Note: the PDK is modified. The flow below ran on ASAP7 with modified .lib files, in which the cells' delays, pin capacitances and power were randomly rescaled. The results are therefore not those of the original ASAP7. The other PDK files (.lef, .gds, wire RC) are unchanged.

[config.mk]
export PLATFORM = asap7
export DESIGN_NAME = uart_rx_frame
export DESIGN_NICKNAME = d
export VERILOG_FILES = /design/src/rtl/uart_rx_pkg.sv /design/src/rtl/uart_rx_frame_tick_cnt.sv /design/src/rtl/uart_rx_frame.sv
export SDC_FILE = /design/constraint.sdc
export NUM_CORES = 1
export LEC_CHECK = 0
export ABC_AREA = 1
export CORE_MARGIN = 1
export CORE_UTILIZATION = 60
export CORNER = WC
export DETAILED_ROUTE_END_ITERATION = 8
export DONT_BUFFER_PORTS = 1
export GPL_ROUTABILITY_DRIVEN = 0
export MAX_ROUTING_LAYER = M5
export PLACE_DENSITY = 0.84
export SYNTH_ARGS = -nofsm -noshare
export SYNTH_HDL_FRONTEND = slang
export SYNTH_SLANG_ARGS = --single-unit
export WC_NLDM_LIB_FILES = /design/modified/asap7sc7p5t_AO_RVT_SS_nldm_211120.lib /design/modified/asap7sc7p5t_INVBUF_RVT_SS_nldm_220122.lib /design/modified/asap7sc7p5t_OA_RVT_SS_nldm_211120.lib /design/modified/asap7sc7p5t_SIMPLE_RVT_SS_nldm_211120.lib /design/modified/asap7sc7p5t_SEQ_RVT_SS_nldm_220123.lib
[constraint.sdc]
# times in ps, capacitances in fF
create_clock -name clk -period 430 [get_ports clk]
set_input_delay 0 -clock clk [delete_from_list [all_inputs] [get_ports clk]]
set_output_delay 0 -clock clk [all_outputs]
set_load 2 [all_outputs]
[src/rtl/uart_rx_pkg.sv]
// Shared types and constants for the UART receive framing engine.
package uart_rx_pkg;

    typedef enum logic [2:0] {
        IDLE,
        START,
        DATA,
        PARITY,
        STOP,
        WAIT_HIGH
    } rx_state_e;

    localparam int DEF_OVERSAMPLE = 16;
    localparam int DEF_DATA_BITS  = 8;

    function automatic int mid_tick(input int oversample);
        return oversample / 2 - 1;
    endfunction

endpackage

[src/rtl/uart_rx_frame_tick_cnt.sv]
// Oversample counter for one bit period: clears or advances only on baud ticks,
// and flags the mid-bit and last-tick positions.
module uart_rx_tick_cnt
    import uart_rx_pkg::*;
#(
    parameter int OVERSAMPLE = DEF_OVERSAMPLE
) (
    input  logic clk,
    input  logic rst_n,
    input  logic tick,
    input  logic clr,
    output logic mid,
    output logic last
);
    localparam int CW = $clog2(OVERSAMPLE);

    logic [CW-1:0] cnt_q, cnt_d;

    always_comb begin
        cnt_d = cnt_q;
        if (tick) begin
            cnt_d = clr ? '0 : cnt_q + CW'(1);
        end
    end

    always_ff @(posedge clk) begin
        if (!rst_n) begin
            cnt_q <= '0;
        end else begin
            cnt_q <= cnt_d;
        end
    end

    assign mid  = (cnt_q == CW'(mid_tick(OVERSAMPLE)));
    assign last = (cnt_q == CW'(OVERSAMPLE - 1));

endmodule

[src/rtl/uart_rx_frame.sv]
// UART receive framing: start validation, LSB-first data shift, stop check.
// Optional even parity bit is enabled by defining UART_RX_PARITY_EN.
module uart_rx_frame
    import uart_rx_pkg::*;
#(
    parameter int DATA_BITS  = DEF_DATA_BITS,
    parameter int OVERSAMPLE = DEF_OVERSAMPLE
) (
    input  logic                 clk,
    input  logic                 rst_n,
    input  logic                 baud_tick,
    input  logic                 strt_bit,
    input  logic                 rx_in,
    output logic [DATA_BITS-1:0] rx_data,
    output logic                 rx_valid,
    output logic                 frame_err,
    output logic                 parity_err,
    output logic                 busy
);
    localparam int BW = $clog2(DATA_BITS);

    rx_state_e            state_q, state_d;
    logic [BW-1:0]        bit_cnt_q, bit_cnt_d;
    logic [DATA_BITS-1:0] shift_q, shift_d;
    logic [DATA_BITS-1:0] rx_data_q, rx_data_d;
    logic                 rx_valid_q, rx_valid_d;
    logic                 frame_err_q, frame_err_d;
    logic                 cnt_clr, tick_mid, tick_last;
    logic                 parity_ok;

`ifdef UART_RX_PARITY_EN
    localparam rx_state_e AFTER_DATA = PARITY;
    logic par_bit_q, par_bit_d;
    logic parity_err_q, parity_err_d;
    assign parity_ok  = ~^{shift_q, par_bit_q};
    assign parity_err = parity_err_q;
`else
    localparam rx_state_e AFTER_DATA = STOP;
    assign parity_ok  = 1'b1;
    assign parity_err = 1'b0;
`endif

    uart_rx_tick_cnt #(.OVERSAMPLE(OVERSAMPLE)) u_tick_cnt (
        .clk   (clk),
        .rst_n (rst_n),
        .tick  (baud_tick),
        .clr   (cnt_clr),
        .mid   (tick_mid),
        .last  (tick_last)
    );

    always_comb begin
        state_d     = state_q;
        bit_cnt_d   = bit_cnt_q;
        shift_d     = shift_q;
        rx_data_d   = rx_data_q;
        rx_valid_d  = 1'b0;
        frame_err_d = 1'b0;
        cnt_clr     = 1'b0;
`ifdef UART_RX_PARITY_EN
        par_bit_d    = par_bit_q;
        parity_err_d = 1'b0;
`endif
        if (baud_tick) begin
            case (state_q)
                IDLE: begin
                    cnt_clr = 1'b1;
                    if (strt_bit) state_d = START;
                end
                START: begin
                    if (tick_mid) begin
                        cnt_clr = 1'b1;
                        if (strt_bit) begin
                            bit_cnt_d = '0;
                            state_d   = DATA;
                        end else begin
                            state_d = IDLE;
                        end
                    end
                end
                DATA: begin
                    if (tick_last) begin
                        cnt_clr   = 1'b1;
                        shift_d   = {rx_in, shift_q[DATA_BITS-1:1]};
                        bit_cnt_d = bit_cnt_q + BW'(1);
                        if (bit_cnt_q == BW'(DATA_BITS - 1)) state_d = AFTER_DATA;
                    end
                end
`ifdef UART_RX_PARITY_EN
                PARITY: begin
                    if (tick_last) begin
                        cnt_clr   = 1'b1;
                        par_bit_d = rx_in;
                        state_d   = STOP;
                    end
                end
`endif
                STOP: begin
                    if (tick_last) begin
                        cnt_clr = 1'b1;
                        if (rx_in) begin
                            state_d = IDLE;
                            if (parity_ok) begin
                                rx_data_d  = shift_q;
                                rx_valid_d = 1'b1;
                            end
`ifdef UART_RX_PARITY_EN
                            if (!parity_ok) parity_err_d = 1'b1;
`endif
                        end else begin
                            frame_err_d = 1'b1;
                            state_d     = WAIT_HIGH;
                        end
                    end
                end
                // Line held low after a bad stop: wait for it to recover before re-arming.
                WAIT_HIGH: begin
                    cnt_clr = 1'b1;
                    if (rx_in) state_d = IDLE;
                end
                default: state_d = IDLE;
            endcase
        end
    end

    always_ff @(posedge clk) begin
        if (!rst_n) begin
            state_q     <= IDLE;
            bit_cnt_q   <= '0;
            shift_q     <= '0;
            rx_data_q   <= '0;
            rx_valid_q  <= 1'b0;
            frame_err_q <= 1'b0;
`ifdef UART_RX_PARITY_EN
            par_bit_q    <= 1'b0;
            parity_err_q <= 1'b0;
`endif
        end else begin
            state_q     <= state_d;
            bit_cnt_q   <= bit_cnt_d;
            shift_q     <= shift_d;
            rx_data_q   <= rx_data_d;
            rx_valid_q  <= rx_valid_d;
            frame_err_q <= frame_err_d;
`ifdef UART_RX_PARITY_EN
            par_bit_q    <= par_bit_d;
            parity_err_q <= parity_err_d;
`endif
        end
    end

    assign rx_data   = rx_data_q;
    assign rx_valid  = rx_valid_q;
    assign frame_err = frame_err_q;
    assign busy      = (state_q != IDLE);

endmodule

[asap7_excerpts/config.mk]
# From asap7/config.mk (excerpt)
# The design's config.mk overrides what is set with ?=.
export DONT_USE_CELLS          = *x1p*_ASAP7* *xp*_ASAP7*
export DONT_USE_CELLS          += SDF* ICG*
export IO_PLACER_H             ?= M4
export IO_PLACER_V             ?= M5
export MIN_ROUTING_LAYER       ?= M2
export MIN_CLK_ROUTING_LAYER   ?= M4
export MAX_ROUTING_LAYER       ?= M7
[asap7_excerpts/tech.lef]
# From asap7/lef/asap7_tech_1x_201209.lef (excerpt)
LAYER M2
  TYPE ROUTING ;
  DIRECTION HORIZONTAL ;
  WIDTH 0.018 ;
  PITCH 0.045 0.036 ;
END M2
LAYER M3
  TYPE ROUTING ;
  DIRECTION VERTICAL ;
  PITCH 0.036 ;
  WIDTH 0.018 ;
END M3
LAYER M4
  TYPE ROUTING ;
  DIRECTION HORIZONTAL ;
  PITCH 0.048 ;
  WIDTH 0.024 ;
END M4
LAYER M5
  TYPE ROUTING ;
  DIRECTION VERTICAL ;
  PITCH 0.048 ;
  WIDTH 0.024 ;
END M5
LAYER M6
  TYPE ROUTING ;
  DIRECTION HORIZONTAL ;
  PITCH 0.064 ;
  WIDTH 0.032 ;
END M6
LAYER M7
  TYPE ROUTING ;
  DIRECTION VERTICAL ;
  PITCH 0.064 ;
  WIDTH 0.032 ;
  TYPE ROUTING ;
  DIRECTION VERTICAL ;
END M7
# From asap7/lef/asap7sc7p5t_28_R_1x_220121a.lef (excerpt)
SITE asap7sc7p5t
  CLASS CORE ;
  SIZE 0.054 BY 0.270 ;
END asap7sc7p5t
[asap7_excerpts/setRC.tcl]
# From asap7/setRC.tcl (excerpt)
# Resistance in kohm and capacitance in fF, per um of wire. Final timing uses extracted values instead.
set_layer_rc -layer M2 -resistance 4.62311E-02 -capacitance 1.84542E-01
set_layer_rc -layer M3 -resistance 3.63251E-02 -capacitance 1.53955E-01
set_layer_rc -layer M4 -resistance 2.03083E-02 -capacitance 1.89434E-01
set_layer_rc -layer M5 -resistance 1.93005E-02 -capacitance 1.71593E-01
set_layer_rc -layer M6 -resistance 1.18619E-02 -capacitance 1.76146E-01
set_layer_rc -layer M7 -resistance 1.25311E-02 -capacitance 1.47030E-01
set_wire_rc -signal -resistance 3.23151E-02 -capacitance 1.73323E-01
set_wire_rc -clock -resistance 5.13971E-02 -capacitance 1.44549E-01
[asap7_excerpts/modified/cells.lib]
/* modified .lib (not the original values) */
/* An excerpt, not the whole library; the values are the modified ones that the flow read. It holds,
   for a selection of cell families, the type with the most instances after synthesis of the first
   run. It also covers part of the worst setup path after synthesis of the first run. Some of that
   path's arcs have their delay table, with only the index points near the path's slews and loads.
   Of an arc's conditions, only those that set its delay on the path are kept. Further tables are
   examples, with their first few index points only. All files have the units and conditions of the
   first. Everything else is left out. */
/* /design/modified/asap7sc7p5t_AO_RVT_SS_nldm_211120.lib (modified) */
library (asap7sc7p5t_AO_RVT_SS_nldm_211120) {
  delay_model : table_lookup;
  capacitive_load_unit (1,ff);
  leakage_power_unit : "1pW";
  time_unit : "1ps";
  voltage_unit : "1V";
  nom_voltage : 0.63;
  lu_table_template (delay_template_7x7_x1) {
    variable_1 : input_net_transition;
    variable_2 : total_output_net_capacitance;
  }
  power_lut_template (power_template_7x7_x1) {
    variable_1 : input_transition_time;
    variable_2 : total_output_net_capacitance;
  }
  cell (AOI21x1_ASAP7_75t_R) {
    area : 0.11664;
    leakage_power () {
      value : 2116.26;
    }
    pin (Y) {
      direction : output;
      function : "(!A1 * !B) + (!A2 * !B)";
      max_capacitance : 23.04;
      timing () {
        related_pin : "A2";
        timing_sense : negative_unate;
        timing_type : combinational;
        cell_rise (delay_template_7x7_x1) {
          index_1 ("20, 40, 80");
          index_2 ("0.36, 0.72, 1.44");
          values ( \
            "23.979, 27.4803, 34.2281", \
            "29.1435, 33.3495, 41.1679", \
            "36.0359, 41.2924, 51.04" \
          );
        }
      }
      internal_power () {
        related_pin : "B";
        when : "(!A1 * !A2)";
        rise_power (power_template_7x7_x1) {
          index_1 ("5, 10, 20");
          index_2 ("0.36, 0.72");
          values ( \
            "0.282919, 0.286384", \
            "0.278044, 0.279881", \
            "0.272416, 0.274225" \
          );
        }
      }
    }
    pin (A1) {
      direction : input;
      capacitance : 1.05004;
      rise_capacitance : 1.04123;
      fall_capacitance : 1.05004;
    }
    pin (A2) {
      direction : input;
      capacitance : 0.903059;
      rise_capacitance : 0.903059;
      fall_capacitance : 0.900765;
    }
    pin (B) {
      direction : input;
      capacitance : 1.08768;
      rise_capacitance : 1.08768;
      fall_capacitance : 1.08552;
    }
  }
}
/* /design/modified/asap7sc7p5t_INVBUF_RVT_SS_nldm_220122.lib (modified) */
library (asap7sc7p5t_INVBUF_RVT_SS_nldm_211120) {
  lu_table_template (delay_template_7x7_x1) {
    variable_1 : input_net_transition;
    variable_2 : total_output_net_capacitance;
  }
  cell (BUFx6f_ASAP7_75t_R) {
    area : 0.1458;
    leakage_power () {
      value : 6449.79;
    }
    pin (Y) {
      direction : output;
      function : "A";
      max_capacitance : 184.32;
      timing () {
        related_pin : "A";
        timing_sense : positive_unate;
        timing_type : combinational;
        cell_fall (delay_template_7x7_x1) {
          index_1 ("20, 40");
          index_2 ("5.76, 11.52, 23.04");
          values ( \
            "29.6171, 34.8111, 44.0066", \
            "35.9685, 41.1352, 50.298" \
          );
        }
      }
    }
    pin (A) {
      direction : input;
      capacitance : 1.4662;
      rise_capacitance : 1.4662;
      fall_capacitance : 1.46461;
    }
  }
  cell (INVx1_ASAP7_75t_R) {
    area : 0.04374;
    leakage_power () {
      value : 516.225;
    }
    pin (Y) {
      direction : output;
      function : "!A";
      max_capacitance : 46.08;
    }
    pin (A) {
      direction : input;
      capacitance : 0.584554;
      rise_capacitance : 0.584554;
      fall_capacitance : 0.583893;
    }
  }
  cell (INVx3_ASAP7_75t_R) {
    area : 0.0729;
    pin (Y) {
      direction : output;
      function : "!A";
      max_capacitance : 92.16;
      timing () {
        related_pin : "A";
        timing_sense : negative_unate;
        timing_type : combinational;
        cell_fall (delay_template_7x7_x1) {
          index_1 ("80, 160");
          index_2 ("1.44, 2.88");
          values ( \
            "24.7906, 32.6011", \
            "33.292, 44.1819" \
          );
        }
      }
    }
    pin (A) {
      direction : input;
      capacitance : 1.65859;
      rise_capacitance : 1.65859;
      fall_capacitance : 1.6562;
    }
  }
}
/* /design/modified/asap7sc7p5t_OA_RVT_SS_nldm_211120.lib (modified) */
library (asap7sc7p5t_OA_RVT_SS_nldm_211120) {
  lu_table_template (delay_template_7x7_x1) {
    variable_1 : input_net_transition;
    variable_2 : total_output_net_capacitance;
  }
  power_lut_template (power_template_7x7_x1) {
    variable_1 : input_transition_time;
    variable_2 : total_output_net_capacitance;
  }
  cell (OA21x2_ASAP7_75t_R) {
    area : 0.10206;
    pin (Y) {
      direction : output;
      function : "(A1 * B) + (A2 * B)";
      max_capacitance : 92.16;
      timing () {
        related_pin : "B";
        timing_sense : positive_unate;
        timing_type : combinational;
        when : "(A1 * !A2)";
        cell_rise (delay_template_7x7_x1) {
          index_1 ("40, 80");
          index_2 ("1.44, 2.88");
          values ( \
            "50.6362, 57.9322", \
            "61.0364, 68.545" \
          );
        }
      }
    }
    pin (A1) {
      direction : input;
      capacitance : 0.528395;
      rise_capacitance : 0.523581;
      fall_capacitance : 0.528395;
    }
    pin (A2) {
      direction : input;
      capacitance : 0.559212;
      rise_capacitance : 0.559212;
      fall_capacitance : 0.558409;
    }
    pin (B) {
      direction : input;
      capacitance : 0.547556;
      rise_capacitance : 0.547556;
      fall_capacitance : 0.541313;
    }
  }
  cell (OAI21x1_ASAP7_75t_R) {
    area : 0.11664;
    leakage_power () {
      value : 2138.32;
    }
    pin (Y) {
      direction : output;
      function : "(!A1 * !A2) + (!B)";
      max_capacitance : 46.08;
      internal_power () {
        related_pin : "B";
        when : "(!A1 * A2)";
        rise_power (power_template_7x7_x1) {
          index_1 ("5, 10");
          index_2 ("0.72, 1.44, 2.88");
          values ( \
            "0.320185, 0.324191, 0.327706", \
            "0.314494, 0.318491, 0.324159" \
          );
        }
      }
    }
    pin (A1) {
      direction : input;
      capacitance : 1.05909;
      rise_capacitance : 1.05909;
      fall_capacitance : 1.04903;
    }
    pin (A2) {
      direction : input;
      capacitance : 0.900598;
      rise_capacitance : 0.900598;
      fall_capacitance : 0.898674;
    }
    pin (B) {
      direction : input;
      capacitance : 1.20259;
      rise_capacitance : 1.20164;
      fall_capacitance : 1.20259;
    }
  }
}
/* /design/modified/asap7sc7p5t_SIMPLE_RVT_SS_nldm_211120.lib (modified) */
library (asap7sc7p5t_SIMPLE_RVT_SS_nldm_211120) {
  lu_table_template (delay_template_7x7_x1) {
    variable_1 : input_net_transition;
    variable_2 : total_output_net_capacitance;
  }
  cell (AND3x1_ASAP7_75t_R) {
    area : 0.08748;
    leakage_power () {
      value : 2005.37;
    }
    pin (Y) {
      direction : output;
      function : "(A * B * C)";
      max_capacitance : 46.08;
      timing () {
        related_pin : "A";
        timing_sense : positive_unate;
        timing_type : combinational;
        cell_rise (delay_template_7x7_x1) {
          index_1 ("5, 10");
          index_2 ("0.72, 1.44, 2.88");
          values ( \
            "34.3048, 40.5453, 51.3717", \
            "35.5997, 41.8034, 52.6608" \
          );
        }
      }
    }
    pin (A) {
      direction : input;
      capacitance : 0.499288;
      rise_capacitance : 0.497812;
      fall_capacitance : 0.499288;
    }
    pin (B) {
      direction : input;
      capacitance : 0.465131;
      rise_capacitance : 0.465131;
      fall_capacitance : 0.456805;
    }
    pin (C) {
      direction : input;
      capacitance : 0.464412;
      rise_capacitance : 0.464412;
      fall_capacitance : 0.454478;
    }
  }
  cell (NAND2x2_ASAP7_75t_R) {
    area : 0.1458;
    leakage_power () {
      value : 1672.63;
    }
    pin (Y) {
      direction : output;
      function : "(!A) + (!B)";
      max_capacitance : 92.16;
      timing () {
        related_pin : "A";
        timing_sense : negative_unate;
        timing_type : combinational;
        cell_rise (delay_template_7x7_x1) {
          index_1 ("5, 10");
          index_2 ("1.44, 2.88, 5.76");
          values ( \
            "19.3227, 25.4656, 37.5747", \
            "21.3821, 27.6198, 39.7757" \
          );
        }
      }
    }
    pin (A) {
      direction : input;
      capacitance : 2.23902;
      rise_capacitance : 2.23902;
      fall_capacitance : 2.16291;
    }
    pin (B) {
      direction : input;
      capacitance : 2.38869;
      rise_capacitance : 2.38869;
      fall_capacitance : 2.3858;
    }
  }
  cell (NOR2x1_ASAP7_75t_R) {
    area : 0.08748;
    leakage_power () {
      value : 1041.45;
    }
    pin (Y) {
      direction : output;
      function : "(!A * !B)";
      max_capacitance : 46.08;
    }
    pin (A) {
      direction : input;
      capacitance : 1.22227;
      rise_capacitance : 1.18702;
      fall_capacitance : 1.22227;
    }
    pin (B) {
      direction : input;
      capacitance : 1.24235;
      rise_capacitance : 1.24235;
      fall_capacitance : 1.24011;
    }
  }
  cell (NOR2x2_ASAP7_75t_R) {
    area : 0.1458;
    pin (Y) {
      direction : output;
      function : "(!A * !B)";
      max_capacitance : 92.16;
      timing () {
        related_pin : "A";
        timing_sense : negative_unate;
        timing_type : combinational;
        cell_rise (delay_template_7x7_x1) {
          index_1 ("10, 20, 40");
          index_2 ("1.44, 2.88, 5.76");
          values ( \
            "14.8015, 19.3187, 28.2091", \
            "17.4639, 22.0102, 30.9344", \
            "21.0528, 26.4233, 35.9049" \
          );
        }
      }
    }
    pin (A) {
      direction : input;
      capacitance : 2.35317;
      rise_capacitance : 2.2861;
      fall_capacitance : 2.35317;
    }
    pin (B) {
      direction : input;
      capacitance : 2.50539;
      rise_capacitance : 2.50539;
      fall_capacitance : 2.50211;
    }
  }
  cell (OR3x1_ASAP7_75t_R) {
    area : 0.08748;
    leakage_power () {
      value : 1117.62;
    }
    pin (Y) {
      direction : output;
      function : "(A) + (B) + (C)";
      max_capacitance : 46.08;
      timing () {
        related_pin : "A";
        timing_sense : positive_unate;
        timing_type : combinational;
        cell_fall (delay_template_7x7_x1) {
          index_1 ("20, 40");
          index_2 ("1.44, 2.88");
          values ( \
            "40.4639, 47.9508", \
            "45.0367, 52.528" \
          );
        }
      }
    }
    pin (A) {
      direction : input;
      capacitance : 0.543687;
      rise_capacitance : 0.543687;
      fall_capacitance : 0.542955;
    }
    pin (B) {
      direction : input;
      capacitance : 0.505794;
      rise_capacitance : 0.499266;
      fall_capacitance : 0.505794;
    }
    pin (C) {
      direction : input;
      capacitance : 0.50631;
      rise_capacitance : 0.497465;
      fall_capacitance : 0.50631;
    }
  }
  cell (TIELOx1_ASAP7_75t_R) {
    area : 0.04374;
    leakage_power () {
      value : 1.44793;
    }
    pin (L) {
      direction : output;
      function : "0";
    }
  }
  cell (XNOR2x2_ASAP7_75t_R) {
    area : 0.16038;
    leakage_power () {
      value : 2722.37;
    }
    pin (Y) {
      direction : output;
      function : "(A * B) + (!A * !B)";
      max_capacitance : 92.16;
      timing () {
        related_pin : "A";
        timing_sense : positive_unate;
        timing_type : combinational;
        when : "B";
        cell_rise (delay_template_7x7_x1) {
          index_1 ("5, 10");
          index_2 ("1.44, 2.88, 5.76");
          values ( \
            "48.0166, 56.8781, 72.1892", \
            "50.0093, 58.8739, 74.1865" \
          );
        }
      }
    }
    pin (A) {
      direction : input;
      capacitance : 1.04654;
      rise_capacitance : 1.0456;
      fall_capacitance : 1.04654;
    }
    pin (B) {
      direction : input;
      capacitance : 0.996198;
      rise_capacitance : 0.996198;
      fall_capacitance : 0.897432;
    }
  }
}
/* /design/modified/asap7sc7p5t_SEQ_RVT_SS_nldm_220123.lib (modified) */
library (asap7sc7p5t_SEQ_RVT_SS_nldm_220123) {
  lu_table_template (delay_template_7x7) {
    variable_1 : input_net_transition;
    variable_2 : total_output_net_capacitance;
  }
  power_lut_template (passive_power_template_7x1) {
    variable_1 : input_transition_time;
  }
  cell (DFFHQNx1_ASAP7_75t_R) {
    area : 0.2916;
    leakage_power () {
      value : 2235.25;
    }
    pin (QN) {
      direction : output;
      function : "IQN";
      max_capacitance : 46.08;
      timing () {
        related_pin : "CLK";
        timing_sense : non_unate;
        timing_type : rising_edge;
        cell_rise (delay_template_7x7) {
          index_1 ("5, 10, 20");
          index_2 ("2.88, 5.76");
          values ( \
            "95.2801, 117.869", \
            "97.2143, 119.799", \
            "101.142, 123.736" \
          );
        }
      }
    }
    pin (CLK) {
      direction : input;
      capacitance : 0.500235;
      rise_capacitance : 0.500155;
      fall_capacitance : 0.500235;
      internal_power () {
        when : "(!D * !QN)";
        fall_power (passive_power_template_7x1) {
          index_1 ("5, 10");
          values ( \
            "0.500945, 0.498611" \
          );
        }
      }
    }
    pin (D) {
      direction : input;
      capacitance : 0.587693;
      rise_capacitance : 0.587693;
      fall_capacitance : 0.580896;
    }
    ff (IQN,IQNN) {
      clocked_on : "CLK";
      next_state : "!D";
    }
  }
}
Results with the modified .lib:
=== Cells and area after synthesis of the first run, for the excerpt's cell types ===
{| class="wikitable"
|+ Cells by type
! library cell !! count !! area of all instances (um^2)
|-
| DFFHQNx1 || 28 || 8.165
|-
| INVx1 || 21 || 0.919
|-
| AOI21x1 || 19 || 2.216
|-
| NOR2x1 || 11 || 0.962
|-
| OAI21x1 || 10 || 1.166
|-
| OR3x1 || 9 || 0.787
|-
| AND3x1 || 8 || 0.700
|-
| BUFx6f || 3 || 0.437
|-
| XNOR2x2 || 2 || 0.321
|-
| NOR2x2 || 2 || 0.292
|-
| OA21x2 || 2 || 0.204
|-
| NAND2x2 || 1 || 0.146
|-
| INVx3 || 1 || 0.073
|-
| TIELOx1 || 1 || 0.044
|-
| other types (10) || 45 || 3.966
|-
| total || 163 || 20.397
|}

=== Worst setup path after synthesis of the first run, arc by arc ===
No wires, ideal clock.

* Path kind: reg2reg
* Launch clock arrival: 0.0 ps

{| class="wikitable"
|+ Arcs
! library cell !! arc !! edge in and out !! input slew (ps) !! fanout !! load capacitance (fF) !! cell delay (ps)
|-
| DFFHQNx1 || CLK -> QN || rise -> rise || 0.0 || 6 || 4.70 || 107.6
|-
| INVx3 || A -> Y || rise -> fall || 88.8 || 5 || 2.55 || 32.0
|-
| OR3x1 || A -> Y || fall -> fall || 35.0 || 1 || 1.46 || 44.0
|-
| BUFx6f || A -> Y || fall -> fall || 22.9 || 8 || 7.62 || 32.2
|-
| NOR2x2 || A -> Y || fall -> rise || 18.5 || 9 || 5.32 || 29.2
|-
| INVx2 || A -> Y || rise -> fall || 47.1 || 9 || 8.11 || 49.1
|-
| AOI21x1 || A2 -> Y || fall -> rise || 59.3 || 1 || 0.55 || 34.9
|-
| OA21x2 || B -> Y || rise -> rise || 41.1 || 1 || 0.59 || 46.6
|}

* Arrival time: 375.6 ps
* Data required time: 398.0 ps
* Slack: 22.4 ps

Results with the modified .lib:
==> impl_metrics.tcl, run 1 <==
set metrics [dict create \
    diodes 0 \
    synth.most_common_cell "DFFHQNx1" \
    fin_crit_sh_pct 96.8 \
    drive_gt1_share_pct 25.7 \
    num_vias 1397 \
    timing.final.crit_period_ps 416 \
    grt_usage_pct 9.14 \
    yosysTopAreaCellShare_pct 40.0 \
    synthTopCellsByCount "DFFHQNx1 (28), INVx1 (21), AOI21x1 (19)" \
    async_flop_share_pct 0 \
    critPathRequiredTime_ps 479 \
    hp-start "strt_bit" \
    start_util_pct 62.3 \
    slowest_delay_ps 116 \
    setup_tns_ps 0 \
    crit_slowest_cell "DFFHQNx1" \
    finalHoldViolations 0 \
    yosys-top-cells-area "DFFHQNx1 (40%), AOI21x1 (11%), AO21x1 (7.3%)" \
    hpwl_um 239 \
    critPathLaunchType "flip-flop" \
    crit_top_cell "OR3x1" \
    clk_pin_slew_ps 74 \
    layout.nets 185 \
    setup_violations 0 \
    dr_wl_m4_um 30 \
    top_layer_used "M5" \
    synth_xor_area_share_pct 1.57 \
    area_delta_synth_final_pct 10.7 \
    drv_cap 0 \
    synth_simple_gate_area_share_pct 22.5 \
    firstDrtPassIters 2 \
    multi_input_area_sq_um 10.2 \
    synthAdderAreaFrac_pct 0 \
    routed_wl_um 318 \
    io_pins 17 \
    hold_path.class "input port to flip-flop" \
    grt_max_degree 19 \
    seqCellArea_sq_um 8.16 \
    fin_skew_ps 8.48 \
    syn_area_per_cell_sq_um 0.125 \
    synth.yosys.seq_area_share_pct 40.0 \
    leakage_nw 259 \
    ant_nets 0 \
    insertion_delay_ps 74 \
    root_buffer "BUFx2" \
    startpoint "u_tick_cnt.cnt_q[2]" \
    clock-sinks 28 \
    cts_tree "done" \
    max_slew_margin_pct 24.2 \
    synth_compound_area_share_pct 26.1 \
    wl_per_cell_um 1.44 \
    status "complete, no violations" \
    synth_area_leader_cell "DFFHQNx1" \
    stdcell_area_sq_um 22.6 \
    crit_fanout 9 \
    core_sq_um 32.8 \
    numPortBuffers 0 \
    drtIter0Drc 36 \
    drv_slew 0 \
    synth-warning-count 1 \
    dpl_cell_area_sq_um 21.5 \
    cp.arrival_ps 465 \
    synthDistinctLibCells 24 \
    power-per-cell-area_nw_per_um2 9070 \
    die_area_sq_um 61.3 \
    die_x_um 7.83 \
    rsz0062_at_grt "no" \
    grt_pass1_vias 1336 \
    grt_pass1_wl_um 567 \
    hold_ws_ps 3.99 \
    syn-num-nets 168 \
    htree_levels 1 \
    synth-seq-cells 28 \
    drcViolationCount 0 \
    synth_comb_area_leader "compound AO/OA/AOI/OAI gates" \
    worst_setup_path_end_kind "flip-flop" \
    fmax_mhz 2400 \
    clockBufferDepth 2 \
    tightest_slew_ps 243 \
    synth_flop_cell "DFFHQNx1" \
    vias_per_cell 6.32 \
    critPathKind "flip-flop to flip-flop" \
    die_h_um 7.83 \
    rows 21 \
    syn_inst 163 \
    cts_buffers 3 \
    cp_cell_sequence "OR2x2 -> OR3x1 -> OR3x1 -> AO21x1 -> AOI21x1" \
    irDropWorstVdd_uv 7000 \
    netlist_area_sq_um 20.4 \
    grt_overflow 0 \
    r2r-start "u_tick_cnt.cnt_q[2]" \
    m2Wirelength_um 120 \
    final.fill_count 186 \
    dr_wl_m3_um 157 \
]
## path summary, 6_finish.rpt
check	end	slack, ps	depth (start not counted)
worst min register to register	rx_data[7]	95	1
worst min-delay path	state_q[1]	4	4
worst max register to register	rx_data[4]	14	5
worst max-delay path	rx_data[4]	14	5
## repair_timing
item	4_1_cts	5_1_grt
resized for setup	0	1
endpoints found under the hold margin	12	0
hold buffers	11	0
setup endpoints to repair	0	1
setup buffers	0	0
## flip-flops by register name (all words and copies together) (netlist names)
signal / flops
bit_cnt_q: 3
frame_err: 1
rx_data: 8
rx_valid: 1
shift_q: 8
state_q: 3
u_tick_cnt.cnt_q: 4
## cell type report
class | count | area share [%]
multi-input combinational | 101 | 45.4
sequential | 28 | 36.2
timing repair buffer | 18 | 5.81
inverter | 27 | 5.68
tap | 42 | 5.42
clock buffer | 3 | 0.968
clock inverter | 1 | 0.387
tie | 1 | 0.194
## kinds of logic after synthesis
| logic type | count (synthesis) |
|---|---|
| AOI/OAI and AO/OA | 50 |
| xor gates and xnor gates | 2 |
| buffers and inverters | 33 |
| DFF | 28 |
| other | 1 |
| and+or+nand+nor | 49 |
## cell usage in the layout, fill, tap and decap left out, drive strengths merged
cell / count
AND4: 4
OR2: 6
DFFHQN: 28
AO21: 17
TIELO: 1
OAI21: 10
NOR2: 13
AOI21: 19
XNOR2: 2
OR3: 9
NAND2: 1
OR4: 5
OA211: 1
OA21: 2
BUF: 21
AND2: 3
AO22: 1
AND3: 8
INV: 28
## worst max-delay path: cells and delay by family, from the launching register on
| kind | cells | cell delay, ps |
|---|---|---|
| simple gates | 3 | 166 |
| compound gates | 2 | 107 |
| flops | 1 | 116 |
## layer usage
layer | up-vias | track usage (%)
M3 | 73 | 13.9
M5 | 0 | 2.02
M7 | - | -
M4 | 13 | 2.01
M6 | 0 | -
M1 | 572 | -
M2 | 739 | 16.2
## report_power, final
part	internal, mW	total (mW)	switching [mW]	leakage (nW)
combinational	0.0480	0.0938	0.0456	205
sequential	0.0748	0.0784	0.00363	50.4
clock	0.0128	0.0326	0.0198	4.26
total	0.136	0.205	0.0691	259
## stage by stage
stage                     power, mW  utilization (%)  std cells  setup slack (ps)
after global routing          0.211             68.9        221              4.07
final                         0.205             68.9        221              13.9
after detailed placement      0.171             65.5        206              28.3
after CTS                     0.204             68.9        221              7.15
after floorplan               0.166                -        163              22.4
after global placement        0.169             65.5        206              37.9
No activity file was read; power rests on OpenSTA's default activity.
==> run 2: changes to the inputs <==
--- a/config.mk
+++ b/config.mk
@@ -16,5 +16,7 @@
 export PLACE_DENSITY = 0.84
 export SYNTH_ARGS = -nofsm -noshare
 export SYNTH_HDL_FRONTEND = slang
+export SYNTH_HIERARCHICAL = 1
+export SYNTH_MINIMUM_KEEP_SIZE = 0
 export SYNTH_SLANG_ARGS = --single-unit
 export WC_NLDM_LIB_FILES = /design/modified/asap7sc7p5t_AO_RVT_SS_nldm_211120.lib /design/modified/asap7sc7p5t_INVBUF_RVT_SS_nldm_220122.lib /design/modified/asap7sc7p5t_OA_RVT_SS_nldm_211120.lib /design/modified/asap7sc7p5t_SIMPLE_RVT_SS_nldm_211120.lib /design/modified/asap7sc7p5t_SEQ_RVT_SS_nldm_220123.lib
Results with the modified .lib:
==> impl_metrics.tcl, run 2 <==
set metrics [dict create \
    status "finished with violations" \
    violations "negative setup slack" \
    irDropWorstVdd_uv 5220 \
    synth_flop_cell "DFFHQNx1" \
    clock-sinks 28 \
    synth-seq-cells 28 \
    start_util_pct 63.1 \
    fin_crit_sh_pct 102 \
    critPathLaunchType "flip-flop" \
    synth.most_common_cell "DFFHQNx1" \
    drtIter0Drc 55 \
    grt_pass1_vias 1444 \
    yosys-top-cells-area "DFFHQNx1 (39%), AOI211x1 (5.9%), AOI21x1 (5.6%)" \
    synth-warning-count 33 \
    netlist_area_sq_um 20.8 \
    synth_area_leader_cell "DFFHQNx1" \
    yosysTopAreaCellShare_pct 39.2 \
    insertion_delay_ps 76 \
    drcViolationCount 0 \
    drv_slew 0 \
    hpwl_um 261 \
    leakage_nw 289 \
    cts_buffers 3 \
    finalHoldViolations 0 \
    layout_common_cells "BUFx2 (32), DFFHQNx1 (28), INVx1 (18)" \
    die_x_um 7.89 \
    setup_violations 3 \
    root_buffer "BUFx2" \
    critPathKind "flip-flop to flip-flop" \
    tightest_slew_ps 268 \
    async_flop_share_pct 0 \
    power-per-cell-area_nw_per_um2 9100 \
    io_pins 17 \
    numPortBuffers 0 \
    power_mw 0.225 \
    grt_max_degree 17 \
    synth.yosys.seq_area_share_pct 39.2 \
    diodes 0 \
    core_sq_um 33.1 \
    clk_pin_slew_ps 77 \
    cp.arrival_ps 492 \
    synthTopCellsByCount "DFFHQNx1 (28), INVx1 (22), NOR2x1 (13)" \
    worst_setup_path_end_kind "flip-flop" \
    layout.nets 203 \
    fin_ws_ps -6.60 \
    grt_overflow 0 \
    crit_fanout 4 \
    fmax_mhz 2290 \
    syn_inst 163 \
    hold_depth 4 \
    cts_tree "done" \
    drive_gt1_share_pct 33.5 \
    timing.final.crit_period_ps 437 \
    wl_per_cell_um 1.54 \
    syn_area_per_cell_sq_um 0.128 \
    clockBufferDepth 2 \
    fin_skew_ps 8.86 \
    synthDistinctLibCells 26 \
    max_slew_margin_pct 16.4 \
    ff2ff_path_depth 7 \
    rsz0062_at_grt "yes" \
    hold_path.class "input port to flip-flop" \
    grt_usage_pct 10.3 \
    die_h_um 7.89 \
    area_delta_synth_final_pct 18.4 \
    num_vias 1468 \
    critPathRequiredTime_ps 486 \
    setup_tns_ps -10.0 \
    routed_wl_um 368 \
    final_common_cell "BUFx2" \
    stdcell_count 239 \
    grt_pass1_wl_um 621 \
    ant_nets 0 \
    vias_per_cell 6.14 \
    drv_cap 0 \
    htree_levels 1 \
    die_area_sq_um 62.3 \
    syn-num-nets 168 \
    rows 21 \
    firstDrtPassIters 4 \
    dp_cells 217 \
]
[run 2: layout make-up]
class	count	area [sq um]
Multi-Input combinational cell	103	11.1
Fill cell	167	8.38
Sequential cell	28	8.16
Timing Repair Buffer	34	2.55
Inverter	27	1.34
Tap cell	42	1.22
Clock buffer	3	0.219
Clock inverter	1	0.0875
Tie cell	1	0.0437
[run 2: metal layers]
metal  global-route usage (%)  wire, um
M2                       16.3       134
M3                       17.6       193
M4                       2.15        28
M5                       2.02        11
M6                          -         0
M7                          -         0
[run 2: final timing paths]
path | start | end | slack (ps)
setup / recovery | state_q[0] | u_tick_cnt/cnt_q[2] | -7
hold / removal | baud_tick | frame_err | 3
setup reg to reg | state_q[0] | u_tick_cnt/cnt_q[2] | -7
hold reg to reg | shift_q[0] | shift_q[0] | 95
[run 2: where the power goes]
| group | internal [mW] | switching, mW | total, mW |
|---|---|---|---|
| logic | 0.0600 | 0.0525 | 0.113 |
| clock network | 0.0128 | 0.0206 | 0.0335 |
| registers | 0.0740 | 0.00428 | 0.0784 |
| total | 0.147 | 0.0774 | 0.225 |
[run 2: stage by stage]
| stage | utilization [%] | area [sq um] | hold slack, ps | setup slack (ps) |
|---|---|---|---|---|
| floorplan | - | 20.9 | 4.53 | -16.0 |
| global placement | 69.5 | 23.0 | 5.86 | 17.3 |
| detailed placement | 69.5 | 23.0 | 5.62 | 7.68 |
| CTS | 73.5 | 24.3 | 2.81 | 0.421 |
| global route | 74.6 | 24.7 | 3.66 | -11.2 |
| finish | 74.6 | 24.7 | 3.00 | -6.60 |
[run 2: kinds of logic (layout without fill, tap and decap cells)]
kind of cell / Yosys count / after routing / synth area share, %
other cells: 1 / 1 / 0.210
compound gates: 42 / 42 / 23.5
flops: 28 / 28 / 39.2
simple gates: 61 / 61 / 29.5
buf+inv: 31 / 65 / 7.62
[run 2: worst max-delay path, stage by stage, from the launching register on]
cell,delay [ps]
DFFHQNx1,122
BUFx3,42
AND3x1,34
OA21x2,51
OA21x2,50
INVx2,18
OA21x2,50
AND3x2,47
[run 2: repair_timing]
action	CTS	global route
endpoints found under the setup margin	3	17
hold buffers	13	0
setup buffers	0	5
gates resized for setup	3	1
pin swaps	3	3
endpoints found under the hold margin	21	0
==> run 3: changes to the inputs <==
==> constraint.sdc (replaced) <==
# times in ps, capacitances in fF
create_clock -name clk -period 475 [get_ports clk]
set_input_delay 0 -clock clk [delete_from_list [all_inputs] [get_ports clk]]
set_output_delay 0 -clock clk [all_outputs]
set_load 2 [all_outputs]
Results with the modified .lib:
==> impl_metrics.tcl, run 3 (synthesis gave the netlist of run 2 again) <==
set metrics [dict create \
    final.fill_count 181 \
    max_slew_margin_pct 13.3 \
    start_util_pct 63.1 \
    dr_wl_m3_um 178 \
    hpwl_um 263 \
    drcViolationCount 0 \
    routed_wl_um 354 \
    drv_cap 0 \
    irDropWorstVdd_uv 4800 \
    num_vias 1414 \
    grt_max_degree 17 \
    layout.nets 197 \
    fin_crit_sh_pct 97.1 \
    final_core_util_pct 72.9 \
    timing.final.crit_period_ps 461 \
    worst_setup_path_end_kind "flip-flop" \
    insertion_delay_ps 77 \
    grt_pass1_wl_um 604 \
    clockBufferDepth 2 \
    final_common_cell "BUFx2" \
    cts_tree "done" \
    dr_wl_m4_um 33 \
    clock-sinks 28 \
    drtIter0Drc 16 \
    layout_common_cells "BUFx2 (31), DFFHQNx1 (28), INVx1 (22)" \
    firstDrtPassIters 2 \
    grt_pass1_vias 1387 \
    htree_levels 1 \
    numPortBuffers 0 \
    vias_per_cell 6.07 \
    power-per-cell-area_nw_per_um2 7990 \
    hold_path.class "input port to flip-flop" \
    critPathLaunchType "flip-flop" \
    grt_overflow 0 \
    die_h_um 7.89 \
    grt_usage_pct 10.1 \
    io_pins 17 \
    core_sq_um 33.1 \
    setup_tns_ps 0 \
    diodes 0 \
    root_buffer "BUFx2" \
    fin_skew_ps 8.85 \
    ant_nets 0 \
    cts_buffers 3 \
    drive_gt1_share_pct 29.3 \
    top_layer_used "M5" \
    wl_per_cell_um 1.52 \
    tightest_slew_ps 278 \
    leakage_nw 275 \
    drv_slew 0 \
    fmax_mhz 2170 \
    hold_ws_ps 8.79 \
    crit_fanout 5 \
    area_delta_synth_final_pct 15.7 \
    die_area_sq_um 62.3 \
    m2Wirelength_um 130 \
    die_x_um 7.89 \
    setup_violations 0 \
    pre_cts_ws_ps 29.6 \
    critPathRequiredTime_ps 541 \
    finalHoldViolations 0 \
    fin_ws_ps 14.0 \
    cp.arrival_ps 527 \
    status "complete, no violations" \
    clk_pin_slew_ps 76 \
    rows 21 \
    critPathKind "flip-flop to flip-flop" \
    r2r_slack_ps 14 \
]
## run 3: power by group
part	switching, mW	total [mW]	internal [mW]
Clock	0.0185	0.0301	0.0116
Sequential	0.00380	0.0709	0.0670
Combinational	0.0446	0.0917	0.0469
## run 3: final timing paths
| path | from | to | cells past startpoint |
|---|---|---|---|
| worst min register to register | shift_q[0] | shift_q[0] | 1 |
| worst min-delay path | rx_in | rx_data[6] | 4 |
| worst max-delay path | state_q[0] | u_tick_cnt/cnt_q[0] | 9 |
| worst max register to register | state_q[0] | u_tick_cnt/cnt_q[0] | 9 |
## run 3: critical path: stages, from the launching register on
cell      delay [ps]
DFFHQNx1         126
INVx2             28
OR3x1             34
INVx1             26
OA21x2            49
OA21x2            46
INVx1             25
AO21x1            47
AND3x1            41
BUFx2             26
## run 3: metal layers
metal | up-vias | global-route usage, %
M1 | 596 | -
M2 | 742 | 16.2
M3 | 64 | 16.6
M4 | 12 | 2.29
M5 | 0 | 2.52
M6 | 0 | -
M7 | - | -
## run 3: stage by stage
stage                     cells  power, mW  cell area [sq um]
final                       233      0.193               24.1
after global routing        233      0.198               24.1
after CTS                   230      0.192               23.9
after detailed placement    211      0.157               22.5
after global placement      211      0.156               22.5
after floorplan             163      0.141               20.8
## run 3: what timing repair did
item | 4_1_cts | 5_1_grt
endpoints found under the setup margin | 0 | 5
setup buffers | 0 | 3
hold endpoints to repair | 19 | 0
resized for setup | 0 | 0
hold buffers | 15 | 0
## run 3: layout make-up
class	instances	area (sq um)	share of cell area, %
Clock buffer	3	0.219	0.907
Clock inverter	1	0.0875	0.363
Inverter	27	1.28	5.32
Multi-Input combinational cell	103	11.1	45.8
Sequential cell	28	8.16	33.9
Tap cell	42	1.22	5.08
Tie cell	1	0.0437	0.181
Timing Repair Buffer	28	2.04	8.46
